### config.mk
export PLATFORM = asap7
export DESIGN_NAME = frame_scheduler
export DESIGN_NICKNAME = d
export VERILOG_FILES = /design/src/rtl/frame_scheduler.sv
export SDC_FILE = /design/constraint.sdc
export NUM_CORES = 1
export LEC_CHECK = 0
export BUFFER_PORTS_ARGS = -buffer_cell BUFx2_ASAP7_75t_R
export CAP_MARGIN = 20
export CORE_MARGIN = 1
export CORE_UTILIZATION = 44
export CORNER = WC
export DETAILED_ROUTE_END_ITERATION = 8
export PLACE_DENSITY = 0.67
export RECOVER_POWER = 25
export SYNTH_ARGS = -nofsm -noshare
export SYNTH_HDL_FRONTEND = slang
export SYNTH_SLANG_ARGS = --single-unit
### constraint.sdc
# times in ps, capacitances in fF
create_clock -name clk -period 540 [get_ports clk]
set_clock_uncertainty 10 [all_clocks]
set_input_delay 27 -clock clk [delete_from_list [all_inputs] [get_ports clk]]
set_output_delay 27 -clock clk [all_outputs]
set_load 1 [all_outputs]
### src/rtl/frame_scheduler.sv
// frame_scheduler
//
// Sequences one output frame through the post-DFT chain:
// NoteFinder -> LinearVisualizer -> LED driver.
//
// DFT sample-read pulses are decimated into frame triggers. A settle delay separates each
// trigger from the NoteFinder start. Each stage is started only after the previous stage
// reports completion. The LED driver is never restarted while it is still busy.
//
// Triggers that arrive while a frame is in flight are dropped and counted. A per-stage
// watchdog abandons a frame whose stage never completes.
//
// Parameters:
//   SETTLE_DELAY  cycles from trigger to nfStart (>= 1)
//   DIV_WIDTH     width of frameDiv and of the sample counter
//   TIMEOUT       maximum cycles spent in any wait state before abort
//   CNT_WIDTH     width of dropCount
//
// Ports:
//   clk, rst      clock; synchronous active-high reset
//   enable        allow new frame triggers
//   sampleRead    1-cycle pulse per audio sample consumed by the DFT
//   frameDiv      samples per frame (0 behaves as 1)
//   nfFinished    NoteFinder completion pulse
//   lvDataValid   LinearVisualizer output-valid pulse
//   ledDone       LED driver frame-complete pulse
//   nfStart       1-cycle start pulse to NoteFinder
//   lvStart       1-cycle start pulse to LinearVisualizer
//   ledStart      1-cycle start pulse to the LED driver
//   busy          high whenever state != IDLE
//   ledBusy       LED driver is running a frame
//   timeoutErr    sticky; a watchdog abort has occurred
//   dropCount     saturating count of dropped triggers
//   state         encoded FSM state (debug)
module frame_scheduler #(
    parameter int unsigned SETTLE_DELAY = 4,
    parameter int unsigned DIV_WIDTH    = 8,
    parameter int unsigned TIMEOUT      = 65535,
    parameter int unsigned CNT_WIDTH    = 16
) (
    input  logic                 clk,
    input  logic                 rst,
    input  logic                 enable,
    input  logic                 sampleRead,
    input  logic [DIV_WIDTH-1:0] frameDiv,
    input  logic                 nfFinished,
    input  logic                 lvDataValid,
    input  logic                 ledDone,
    output logic                 nfStart,
    output logic                 lvStart,
    output logic                 ledStart,
    output logic                 busy,
    output logic                 ledBusy,
    output logic                 timeoutErr,
    output logic [CNT_WIDTH-1:0] dropCount,
    output logic [2:0]           state
);

    localparam int unsigned SetW = (SETTLE_DELAY > 1) ? $clog2(SETTLE_DELAY) : 1;
    localparam int unsigned WdW  = (TIMEOUT > 1) ? $clog2(TIMEOUT + 1) : 1;

    localparam logic [SetW-1:0]      SettleLoad = SetW'(SETTLE_DELAY - 1);
    localparam logic [WdW-1:0]       WdLast     = WdW'(TIMEOUT - 1);
    localparam logic [CNT_WIDTH-1:0] DropMax    = {CNT_WIDTH{1'b1}};

    typedef enum logic [2:0] {
        StIdle    = 3'd0,
        StSettle  = 3'd1,
        StNfRun   = 3'd2,
        StLvRun   = 3'd3,
        StLedWait = 3'd4
    } state_e;

    state_e               state_q;
    logic [DIV_WIDTH-1:0] sample_cnt_q;
    logic [SetW-1:0]      settle_q;
    logic [WdW-1:0]       wdog_q;
    logic [CNT_WIDTH-1:0] drop_cnt_q;
    logic                 nf_start_q;
    logic                 lv_start_q;
    logic                 led_start_q;
    logic                 led_busy_q;
    logic                 timeout_err_q;

    logic [DIV_WIDTH-1:0] div_eff;
    logic                 trig;
    logic                 wd_expired;

    // frameDiv == 0 behaves as 1, so every sampleRead is a trigger.
    assign div_eff = (frameDiv == '0) ? DIV_WIDTH'(1) : frameDiv;

    // Using ">=" also fires on the next sample when frameDiv is lowered below the count.
    assign trig = enable && sampleRead && (sample_cnt_q >= (div_eff - DIV_WIDTH'(1)));

    assign wd_expired = (wdog_q == WdLast);

    always_ff @(posedge clk) begin
        if (rst) begin
            state_q       <= StIdle;
            sample_cnt_q  <= '0;
            settle_q      <= '0;
            wdog_q        <= '0;
            drop_cnt_q    <= '0;
            nf_start_q    <= 1'b0;
            lv_start_q    <= 1'b0;
            led_start_q   <= 1'b0;
            led_busy_q    <= 1'b0;
            timeout_err_q <= 1'b0;
        end else begin
            // Start pulses are single-cycle unless re-asserted below.
            nf_start_q  <= 1'b0;
            lv_start_q  <= 1'b0;
            led_start_q <= 1'b0;

            if (!enable) begin
                sample_cnt_q <= '0;
            end else if (sampleRead) begin
                sample_cnt_q <= trig ? '0 : sample_cnt_q + DIV_WIDTH'(1);
            end

            // A trigger is dropped in any non-idle state, including the cycle the FSM
            // is returning to IDLE.
            if (trig && (state_q != StIdle) && (drop_cnt_q != DropMax)) begin
                drop_cnt_q <= drop_cnt_q + CNT_WIDTH'(1);
            end

            // ledDone clears ledBusy; a ledStart issued in the same cycle overrides below.
            if (ledDone) begin
                led_busy_q <= 1'b0;
            end

            unique case (state_q)
                StIdle: begin
                    wdog_q <= '0;
                    if (trig) begin
                        state_q  <= StSettle;
                        settle_q <= SettleLoad;
                    end
                end

                StSettle: begin
                    if (settle_q == '0) begin
                        nf_start_q <= 1'b1;
                        state_q    <= StNfRun;
                        wdog_q     <= '0;
                    end else begin
                        settle_q <= settle_q - SetW'(1);
                    end
                end

                StNfRun: begin
                    if (nfFinished) begin
                        lv_start_q <= 1'b1;
                        state_q    <= StLvRun;
                        wdog_q     <= '0;
                    end else if (wd_expired) begin
                        state_q       <= StIdle;
                        timeout_err_q <= 1'b1;
                        wdog_q        <= '0;
                    end else begin
                        wdog_q <= wdog_q + WdW'(1);
                    end
                end

                StLvRun: begin
                    if (lvDataValid) begin
                        wdog_q <= '0;
                        // A ledDone in this cycle frees the driver in time for the new start.
                        if (!led_busy_q || ledDone) begin
                            led_start_q <= 1'b1;
                            led_busy_q  <= 1'b1;
                            state_q     <= StIdle;
                        end else begin
                            state_q <= StLedWait;
                        end
                    end else if (wd_expired) begin
                        state_q       <= StIdle;
                        timeout_err_q <= 1'b1;
                        wdog_q        <= '0;
                    end else begin
                        wdog_q <= wdog_q + WdW'(1);
                    end
                end

                StLedWait: begin
                    if (ledDone) begin
                        led_start_q <= 1'b1;
                        led_busy_q  <= 1'b1;
                        state_q     <= StIdle;
                        wdog_q      <= '0;
                    end else if (wd_expired) begin
                        // A driver that never finishes is presumed dead; release it.
                        state_q       <= StIdle;
                        timeout_err_q <= 1'b1;
                        led_busy_q    <= 1'b0;
                        wdog_q        <= '0;
                    end else begin
                        wdog_q <= wdog_q + WdW'(1);
                    end
                end

                default: begin
                    state_q <= StIdle;
                    wdog_q  <= '0;
                end
            endcase
        end
    end

    assign nfStart    = nf_start_q;
    assign lvStart    = lv_start_q;
    assign ledStart   = led_start_q;
    assign busy       = (state_q != StIdle);
    assign ledBusy    = led_busy_q;
    assign timeoutErr = timeout_err_q;
    assign dropCount  = drop_cnt_q;
    assign state      = state_q;

endmodule

==> qor.txt, run 1 <==
Cell area after layout = 49.99 um2
Filler cells = 521
Final worst-path cycle share = 106.1%
Kind of end point of the critical path = flop
M4 usage = 1.940%
Fin. Hold Viols = 0
Synth Warn # = 1
Final ANT Viol Nets = 0
H-tree lvl count = 2
Row count = 35
Crit path largest cell delay = 94 ps
P&R area growth vs syn = 20.95%
FF+latch count, synth = 50
Clock power frac = 27.3%
Overflow left after global routing = 0
# placed instances = 469
Pleak = 661.9 nW
Crit Path Class = flop to flop
Vias in the first global route = 3009
Vias post-DR = 3227
Mapped Area = 41.33 um2
WL/cell = 1.493 um
Post-synth cell types = 34
CP bufs+invs = 1
CTS tree = done
Die height = 11.69 um
CTS sink count = 50
Pwr Density = 2992 mW/mm2
Reg power frac = 58.6%
Share of cells above drive strength 1 = 37.94%
Final net count = 441
Slew @ Worst Pin = 163.1 ps
Switching share of power = 27.01%
Cts bufs inserted = 5
RSZ-0062 raised after global routing = true
# setup viols final = 16
DP Wirelength = 554.2 um
GR Layer Usage M3 = 13.45%
Failing checks = negative setup slack
Fin worst setup slack = -32.72 ps
Most frequent cells in the layout = BUFx2 (94), DFFHQNx1 (50), INVx1 (40)
Cell family with most CP delay = simple AND/OR/NAND/NOR gates
Startpoint types = flop
Largest net degree at the start of global routing = 18
First-pass GRT wire length = 1248 um
Hold Crit Class = input port to flop
Status = complete, but fails checks
I/O pin total = 40
CTS clk-pin slew, worst paths = 77 ps
Global Route M2 Usage = 15.50%
Worst skew pair latency = 88 ps
Synthesized instance count = 342
Initial Utilization = 45.25%
Worst Path Arrival = 636 ps
Slew headroom = 49.02%
Iteration-0 DRC Markers = 56
Crit-path cells = OR5x1 > OR5x1 > OR5x1 > OR3x1 > BUFx3 > OA21x2 > AND3x1 > NAND2x1 > AND3x2
Worst path slowest cell = DFFHQNx1
Routed Wire Length = 742 um
DP Area = 47.41 um2
Most frequent CP cell = OR5x1
DR vias/cell = 6.493
Top Usage Layer GRT = M2
Max cap viols = 0
Die X = 11.69 um
Psw = 0.00004040 W
CP Data Required Time = 604 ps
Clock Path Buffers = 2
Mapped Nets = 357
Drt drc = 0
Max IR drop VDD = 0.001065 V
Diodes inserted = 0
Post-route insts no fill = 497
Slew Limit Fails = 0
Tmin final = 572.7 ps
Clock tree root driver cell = BUFx2
Critical-path maximum fanout = 7
Syn_area_per_cell = 0.1209 um2
Core ar. = 91.34 um2
Die ar. = 136.7 um2
Gr usage total = 6.694%
Comb pwr share = 14.1%
Most common cell after layout, fill and taps aside = BUFx2
P_int = 0.0001085 W
Highest clock rate = 1.746 GHz
Routability cong. = 0.5454
Port Buf Inserts = 39
Drt pass-1 iters = 4
Seq/Total Area, Yosys = 35.27%
Total Power = 0.0001496 W
-- per-layer routing --
layer	wire, um	vias to the layer above
M7	0	-
M6	0	0
M5	18	0
M4	62	22
M3	357	158
M2	303	1693
M1	-	1354
-- logic make-up after synthesis --
kind of cell | after synthesis | synth area share, %
simple gates | 164 | 36.90
fa+ha+maj | 1 | 0.3175
compound gates | 61 | 16.61
flops | 50 | 35.27
xor+xnor | 5 | 1.940
buf+inv | 61 | 8.959
-- flip-flops by register name, summed over array words and instances (netlist names), 2 cells and up --
name          cells
state             3
dropCount        16
settle_q          2
wdog_q           16
sample_cnt_q      8
-- power by group through the flow --
stage	clock network, W	registers [W]	logic (W)
floorplan	0	0.0000915	0.0000151
global placement	0	0.0000914	0.0000193
detailed placement	0	0.0000914	0.0000194
CTS	0.0000418	0.0000879	0.0000209
global route	0.0000440	0.0000879	0.0000222
finish	0.0000408	0.0000877	0.0000210
-- tightest hold or removal path, delay by kind of cell --
family,cells,cell delay [ps]
buffers and inverters,2,55
and+or+nand+nor,1,23
AOI/OAI and AO/OA,1,37
-- synth_stat cells (all sizes together) --
master   n  area (um2)
DFFHQN  50       14.58
AND3    49       4.432
INV     41       1.793
NAND2   34       2.974
AO21    23       2.012
OR3     23       2.012
BUF     20       1.910
AND4    11       1.123
NOR2    10      0.8748
OAI21   10       1.166
AND2     9      0.7873
OA21     9      0.9185
OR2      9      0.7873
OR5      7      0.8165
OR4      6      0.6124
AOI21    5      0.5832
OA211    5      0.5832
AND5     3      0.3499
NOR3     3      0.4811
XNOR2    3      0.4811
AO221    2      0.2916
XOR2     2      0.3208
AO211    1      0.2333
AO222    1      0.1750
AO31     1      0.2333
AOI211   1      0.1750
AOI221   1      0.2041
MAJ      1      0.1312
OA22     1      0.1458
OAI22    1      0.1458
-- per-stage QoR --
| step | utilization (%) | setup TNS (ps) | setup slack, ps | hold slack, ps |
|---|---|---|---|---|
| 2_1_floorplan | - | -301.4 | -30.16 | 27.16 |
| 3_3_place_gp | 51.91 | -454.0 | -27.80 | 53.25 |
| 3_5_place_dp | 51.91 | -585.6 | -33.08 | 54.22 |
| 4_1_cts | 54.24 | -326.8 | -29.38 | 4.764 |
| 5_1_grt | 54.73 | -528.5 | -42.47 | 3.139 |
| 6_report | 54.73 | -385.3 | -32.72 | 8.425 |
-- final cells by class --
class | count | area, um2 | area share, %
Clock buffer | 6 | 0.4811 | 0.9624
Inverter | 41 | 1.808 | 3.616
Clock inverter | 2 | 0.3937 | 0.7874
Tap cell | 70 | 2.041 | 4.083
Multi-Input combinational cell | 232 | 23.42 | 46.84
Timing Repair Buffer | 96 | 7.275 | 14.55
Sequential cell | 50 | 14.58 | 29.16
-- what timing repair did --
item,CTS,global route
cloned,1,0
pin swaps,13,12
resized for setup,3,0
endpoints found under the hold margin,9,0
hold buffers,11,0
setup endpoints to repair,16,17
setup buffers,2,6
-- final timing paths --
path	cells after the start	startpoint	slack, ps	endpoint
setup / recovery	9	dropCount[4]$_SDFFE_PP0P_	-33	dropCount[5]$_SDFFE_PP0P_
hold / removal	4	ledDone	8	ledStart$_SDFF_PP0_
setup reg to reg	9	dropCount[4]$_SDFFE_PP0P_	-33	dropCount[5]$_SDFFE_PP0P_
hold reg to reg	1	dropCount[15]$_SDFFE_PP0P_	84	dropCount[15]$_SDFFE_PP0P_
Power figures use the tool's default switching activity.
==> run 2: changes to the inputs <==
Settings changed: ABC_AREA set to 1, CORE_MARGIN 1 to unset, CORE_UTILIZATION 44 to 24, PLACE_DENSITY 0.67 to unset.
==> run 2 against run 1 <==
Effect of this change:
- synthesized area rose by 17%
- the flow now finishes without violations
- maximum frequency rose by 10%
- worst hold slack got worse by 2.3 ps
- sequential cell count did not move
- sequential power fell by 2%
- first-iteration DRC count fell by 11%
- synthesized cell count rose by 15%
- wire length rose by 11%
- die area rose by 91%
==> qor.txt, run 2 <==
Status = complete, no violations (was complete, but fails checks)
Share of the synthesized area in the top cell type = 30.23% (was 35.27%)
FF+latch count, synth = 50 (unchanged)
Ys flop type = DFFHQNx1 (unchanged)
Final ANT Viol Nets = 0 (unchanged)
Largest net degree at the start of global routing = 19 (was 18)
Pwr Density = 2893 mW/mm2 (was 2992 mW/mm2)
P&R area growth vs syn = 16.60% (was 20.95%)
RSZ-0062 raised after global routing = true (unchanged)
Gr usage total = 3.961% (was 6.694%)
Overflow left after global routing = 0 (unchanged)
Max cap viols = 0 (unchanged)
WL/cell = 1.480 um (was 1.493 um)
CTS clk-pin slew, worst paths = 43 ps (was 77 ps)
M2 wire length = 362 um (was 303 um)
Synth top cells by count = INVx1 (57), DFFHQNx1 (50), NAND2x1 (43) (was DFFHQNx1 (50), INVx1 (41), AND3x1 (39))
Place WS = 7.928 ps (was -33.08 ps)
Die X = 16.18 um (was 11.69 um)
Startpoint types = flop (unchanged)
Tmin final = 518.6 ps (was 572.7 ps)
Row count = 52 (was 35)
I/O pin total = 40 (unchanged)
Yosys top cell by area = DFFHQNx1 (unchanged)
Die ar. = 261.7 um2 (was 136.7 um2)
Critical-path maximum fanout = 7 (unchanged)
Syn_area_per_cell = 0.1230 um2 (was 0.1209 um2)
Worst skew pair latency = 87 ps (was 88 ps)
Synth top area cells = DFFHQNx1 (30%), OAI21x1 (8.5%), NAND2x1 (7.8%) (was DFFHQNx1 (35%), AND3x1 (8.3%), NAND2x1 (7.2%))
Routability cong. = 0.5275 (was 0.5454)
Drt pass-1 iters = 3 (was 4)
Async SR Flop Fraction = 0% (unchanged)
DP Area = 54.11 um2 (was 47.41 um2)
Post-route insts no fill = 554 (was 497)
DR vias/cell = 5.809 (was 6.493)
Drt drc = 0 (unchanged)
Port Buf Inserts = 39 (unchanged)
Die height = 16.18 um (was 11.69 um)
Final worst-path cycle share = 96.03% (was 106.1%)
Iteration-0 DRC Markers = 50 (was 56)
Routed Wire Length = 820 um (was 742 um)
Vias post-DR = 3218 (was 3227)
Slew @ Worst Pin = 176.6 ps (was 163.1 ps)
Synth Warn # = 1 (unchanged)
Synthesized instance count = 392 (was 342)
CP Data Required Time = 593 ps (was 604 ps)
Vias in the first global route = 3138 (was 3009)
Mapped Area = 48.23 um2 (was 41.33 um2)
Core ar. = 198.6 um2 (was 91.34 um2)
Pleak = 705.8 nW (was 661.9 nW)
Worst Path Arrival = 572 ps (was 636 ps)
Wire length on M3 = 370 um (was 357 um)
CTS tree = done (unchanged)
Most common cell after layout, fill and taps aside = INVx1 (was BUFx2)
Cell area after layout = 56.24 um2 (was 49.99 um2)
Sequential cell area = 14.58 um2 (unchanged)
Most frequent cells in the layout = INVx1 (59), BUFx2 (56), DFFHQNx1 (50) (was BUFx2 (94), DFFHQNx1 (50), INVx1 (40))
Initial Utilization = 24.28% (was 45.25%)
Filler cells = 903 (was 521)
Cts bufs inserted = 5 (unchanged)
Fin. Hold Viols = 0 (unchanged)
Hold Crit Class = input port to flop (unchanged)
H-tree lvl count = 2 (unchanged)
Slew Limit Fails = 0 (unchanged)
Routed wl M4 = 58 um (was 62 um)
Kind of end point of the critical path = flop (unchanged)
Highest clock rate = 1.928 GHz (was 1.746 GHz)
Final core occ = 28.31% (was 54.73%)
Max IR drop VDD = 0.001233 V (was 0.001065 V)
Mapped Nets = 407 (was 357)
Multi-input logic area = 29.61 um2 (was 23.42 um2)
Share of cells above drive strength 1 = 29.78% (was 37.94%)
First-pass GRT wire length = 1373 um (was 1248 um)
Most common cell in the netlist = INVx1 (was DFFHQNx1)
Crit Path Class = flop to flop (unchanged)
Clock tree root driver cell = BUFx4 (was BUFx2)
Slew headroom = 44.81% (was 49.02%)
DP Wirelength = 655.1 um (was 554.2 um)
Total Power = 0.0001627 W (was 0.0001496 W)
# placed instances = 538 (was 469)
Diodes inserted = 0 (unchanged)
Final net count = 464 (was 441)
# setup viols final = 0 (was 16)
Seq/Total Area, Yosys = 30.23% (was 35.27%)
Fin worst setup slack = 21.44 ps (was -32.72 ps)
Post-synth cell types = 30 (was 34)
Clock Path Buffers = 2 (unchanged)
CTS sink count = 50 (unchanged)
==> run 2: final timing paths <==
check | from | end | slack, ps | cells past startpoint
hold / removal | lvDataValid | ledStart$_SDFF_PP0_ | 6 | 5
setup reg to reg | dropCount[0]$_SDFFE_PP0P_ | dropCount[5]$_SDFFE_PP0P_ | 21 | 13
setup / recovery | dropCount[0]$_SDFFE_PP0P_ | dropCount[5]$_SDFFE_PP0P_ | 21 | 13
hold reg to reg | wdog_q[6]$_SDFFE_PP0P_ | wdog_q[6]$_SDFFE_PP0P_ | 76 | 1
==> run 2: metrics by stage <==
step	TNS (ps)	hold slack, ps
after CTS	0	2.744
after global routing	-52.47	2.414
after global placement	0	74.72
after floorplan	-406.1	37.39
final	0	6.077
after detailed placement	0	75.35
==> run 2: power breakdown <==
part,switching [W],internal [W]
sequential,0.000000203,0.0000858
combinational,0.00000706,0.00000429
clock,0.0000284,0.0000363
==> run 2: layer usage <==
layer  up-vias  part of all wire, %  GRT usage [%]
M1        1378                    -              -
M4          20                  7.1          1.539
M2        1710                   44          9.370
M7           -                    0              0
M3         110                   45          7.138
M5           0                  3.5          1.412
M6           0                    0              0
==> run 2: area by class of cell <==
class | count | area share [%]
Sequential cell | 50 | 25.93
Inverter | 65 | 5.419
Clock buffer | 8 | 2.256
Timing Repair Buffer | 60 | 8.348
Tap cell | 104 | 5.393
Multi-Input combinational cell | 267 | 52.66
==> run 2: logic make-up after synthesis <==
family          count (synthesis)  synth area share [%]
simple gates                  167                 35.73
compound gates                 81                 19.14
buf+inv                        75                 8.646
flops                          50                 30.23
xor+xnor                       18                 5.985
fa+ha+maj                       1                0.2721
==> run 2: what timing repair did <==
item / 4_1_cts / 5_1_grt
hold buffers: 4 / 0
gates resized for setup: 0 / 8
setup buffers: 0 / 4
endpoints found under the hold margin: 6 / 0
setup endpoints to repair: 0 / 17
==> run 2: critical path, cell delays in order, from the launching register on <==
cell and delay [ps]:
DFFHQNx1 91, NOR2x1 32, NAND3x1 35, NOR3x1 37
NAND3x1 45, NOR3x1 33, NAND2x1 27, NOR2x1 20
NAND2x1 26, OAI21x1 29, NOR2x2 33, BUFx6f 42
NAND2x2 15, AOI21x1 17
==> run 3: changes to the inputs <==
Settings changed: RECOVER_POWER 25 to unset.
==> run 3 against run 2 <==
Effect of this change:
- global-route usage is the same
- non-clock buffer count did not move
- wire length is the same
- combinational power about the same
- final area about the same
- power about the same
- first-iteration DRC count is the same
- clock-buffer cell count is the same
- critical path depth stayed put
- via count stayed put
- sequential cell count stayed put
- register-to-register slack hardly changed
- critical endpoint unchanged
- highest routed layer unchanged
==> qor.txt, run 3 (synthesis results as in run 2) <==
Status = complete, no violations (unchanged)
Die height = 16.18 um (unchanged)
Slew headroom = 44.81% (about the same)
Max cap viols = 0 (unchanged)
Highest clock rate = 1.928 GHz (unchanged)
Vias post-DR = 3218 (unchanged)
Filler cells = 901 (was 903)
Routability cong. = 0.5275 (unchanged)
Row count = 52 (unchanged)
DR vias/cell = 5.809 (unchanged)
P_int = 0.0001264 W (unchanged)
Final worst-path cycle share = 96.03% (unchanged)
Overflow left after global routing = 0 (unchanged)
Fin. Hold Viols = 0 (unchanged)
P&R area growth vs syn = 16.69% (was 16.60%)
Most frequent cells in the layout = INVx1 (57), BUFx2 (56), DFFHQNx1 (50) (was INVx1 (59), BUFx2 (56), DFFHQNx1 (50))
Drt drc = 0 (unchanged)
CTS clk-pin slew, worst paths = 43 ps (about the same)
Kind of end point of the critical path = flop (unchanged)
Gr usage total = 3.961% (unchanged)
Clock power frac = 39.8% (about the same)
Final ANT Viol Nets = 0 (unchanged)
Slew Limit Fails = 0 (unchanged)
I/O pin total = 40 (unchanged)
Die X = 16.18 um (unchanged)
Total Power = 0.0001627 W (about the same)
DP Area = 54.11 um2 (unchanged)
DP Wirelength = 655.1 um (unchanged)
Slew @ Worst Pin = 176.6 ps (about the same)
Pwr Density = 2891 mW/mm2 (was 2893 mW/mm2)
Psw = 0.00003562 W (unchanged)
Pleak = 708.7 nW (was 705.8 nW)
Routed Wire Length = 820 um (unchanged)
Clock tree root driver cell = BUFx4 (unchanged)
Switching share of power = 21.89% (about the same)
Core ar. = 198.6 um2 (unchanged)
Reg power frac = 52.9% (about the same)
Max IR drop VDD = 0.001233 V (unchanged)
Crit-path cells = NOR2x1 > NAND3x1 > NOR3x1 > NAND3x1 > NOR3x1 > NAND2x1 > NOR2x1 > NAND2x1 > OAI21x1 > NOR2x2 > BUFx6f > NAND2x2 > AOI21x1 (unchanged)
CTS sink count = 50 (unchanged)
Comb pwr share = 7.3% (about the same)
CTS tree = done (unchanged)
Most common cell after layout, fill and taps aside = INVx1 (unchanged)
CP Data Required Time = 593 ps (about the same)
Share of cells above drive strength 1 = 30.22% (was 29.78%)
Cell area after layout = 56.28 um2 (was 56.24 um2)
H-tree lvl count = 2 (unchanged)
Cts bufs inserted = 5 (unchanged)
Die ar. = 261.7 um2 (unchanged)
Tmin final = 518.6 ps (unchanged)
Hold Crit Class = input port to flop (unchanged)
First-pass GRT wire length = 1373 um (unchanged)
# setup viols final = 0 (unchanged)
Iteration-0 DRC Markers = 50 (unchanged)
Crit path largest cell delay = 91 ps (about the same)
Worst skew pair latency = 87 ps (about the same)
Critical-path maximum fanout = 7 (unchanged)
Vias in the first global route = 3138 (unchanged)
Clock Path Buffers = 2 (unchanged)
Final net count = 464 (unchanged)
Startpoint types = flop (unchanged)
Initial Utilization = 24.28% (unchanged)
Crit Path Class = flop to flop (unchanged)
Worst Path Arrival = 572 ps (about the same)
Hold path depth = 5 (unchanged)
RSZ-0062 raised after global routing = true (unchanged)
Port Buf Inserts = 39 (unchanged)
Drt pass-1 iters = 3 (unchanged)
Reg2Reg Depth = 13 (unchanged)
Largest net degree at the start of global routing = 19 (unchanged)
Worst path slowest cell = DFFHQNx1 (unchanged)
Diodes inserted = 0 (unchanged)
WL/cell = 1.480 um (unchanged)
==> run 3: changes by cell type in the layout (fill, tap and decap cells not counted) <==
cell	change
INVx3	+1
INVx1	-2
INVx2	+1
==> run 3: what timing repair did <==
action,CTS,global route
resized for setup,0,8
setup endpoints to repair,0,17
endpoints found under the hold margin,6,0
hold buffers,4,0
setup buffers,0,4
==> run 3: layout make-up <==
class,count,area [um2],area share (%)
timing repair buffer,60,4.695,8.342
multi-input combinational,267,29.61,52.62
tap,104,3.033,5.389
inverter,65,3.091,5.492
clock buffer,8,1.268,2.254
sequential,50,14.58,25.91
==> run 3: through the flow <==
| stage | setup TNS, ps | cells | setup WS, ps | util (%) | hold WS [ps] |
|---|---|---|---|---|---|
| 5_1_grt | -52.47 | 554 | -7.625 | 28.33 | 2.414 |
| 4_1_cts | 0 | 550 | 5.068 | 28.02 | 2.744 |
| 2_1_floorplan | -406.1 | 392 | -39.50 | - | 37.39 |
| 3_5_place_dp | 0 | 538 | 7.928 | 27.24 | 75.35 |
| 6_report | 0 | 554 | 21.44 | 28.33 | 6.077 |
| 3_3_place_gp | 0 | 538 | 13.71 | 27.24 | 74.72 |
==> run 3: final timing paths <==
check / from / to / slack (ps)
worst min register to register: wdog_q[6]$_SDFFE_PP0P_ / wdog_q[6]$_SDFFE_PP0P_ / 76
worst max register to register: dropCount[0]$_SDFFE_PP0P_ / dropCount[5]$_SDFFE_PP0P_ / 21
worst max-delay path: dropCount[0]$_SDFFE_PP0P_ / dropCount[5]$_SDFFE_PP0P_ / 21
worst min-delay path: lvDataValid / ledStart$_SDFF_PP0_ / 6
==> run 3: power by group through the flow <==
stage | registers, W | logic, W | clock network [W]
finish | 0.0000861 | 0.0000119 | 0.0000647
global route | 0.0000861 | 0.0000127 | 0.0000687
CTS | 0.0000861 | 0.0000120 | 0.0000661
detailed placement | 0.0000899 | 0.0000116 | 0
global placement | 0.0000899 | 0.0000115 | 0
floorplan | 0.0000899 | 0.00000857 | 0
==> run 3: metal layers <==
metal / wire, um / up-vias / track usage (%)
M7: 0 / - / 0
M6: 0 / 0 / 0
M5: 29 / 0 / 1.412
M4: 58 / 20 / 1.539
M3: 370 / 110 / 7.138
M2: 362 / 1710 / 9.370
M1: - / 1378 / -
==> run 3: worst max-delay path, delay by kind of cell, from the launching register on <==
family	cells	cell delay (ps)
AO/OA/AOI/OAI	2	46
buffers and inverters	1	42
flip-flops	1	91
AND/OR/NAND/NOR	10	302
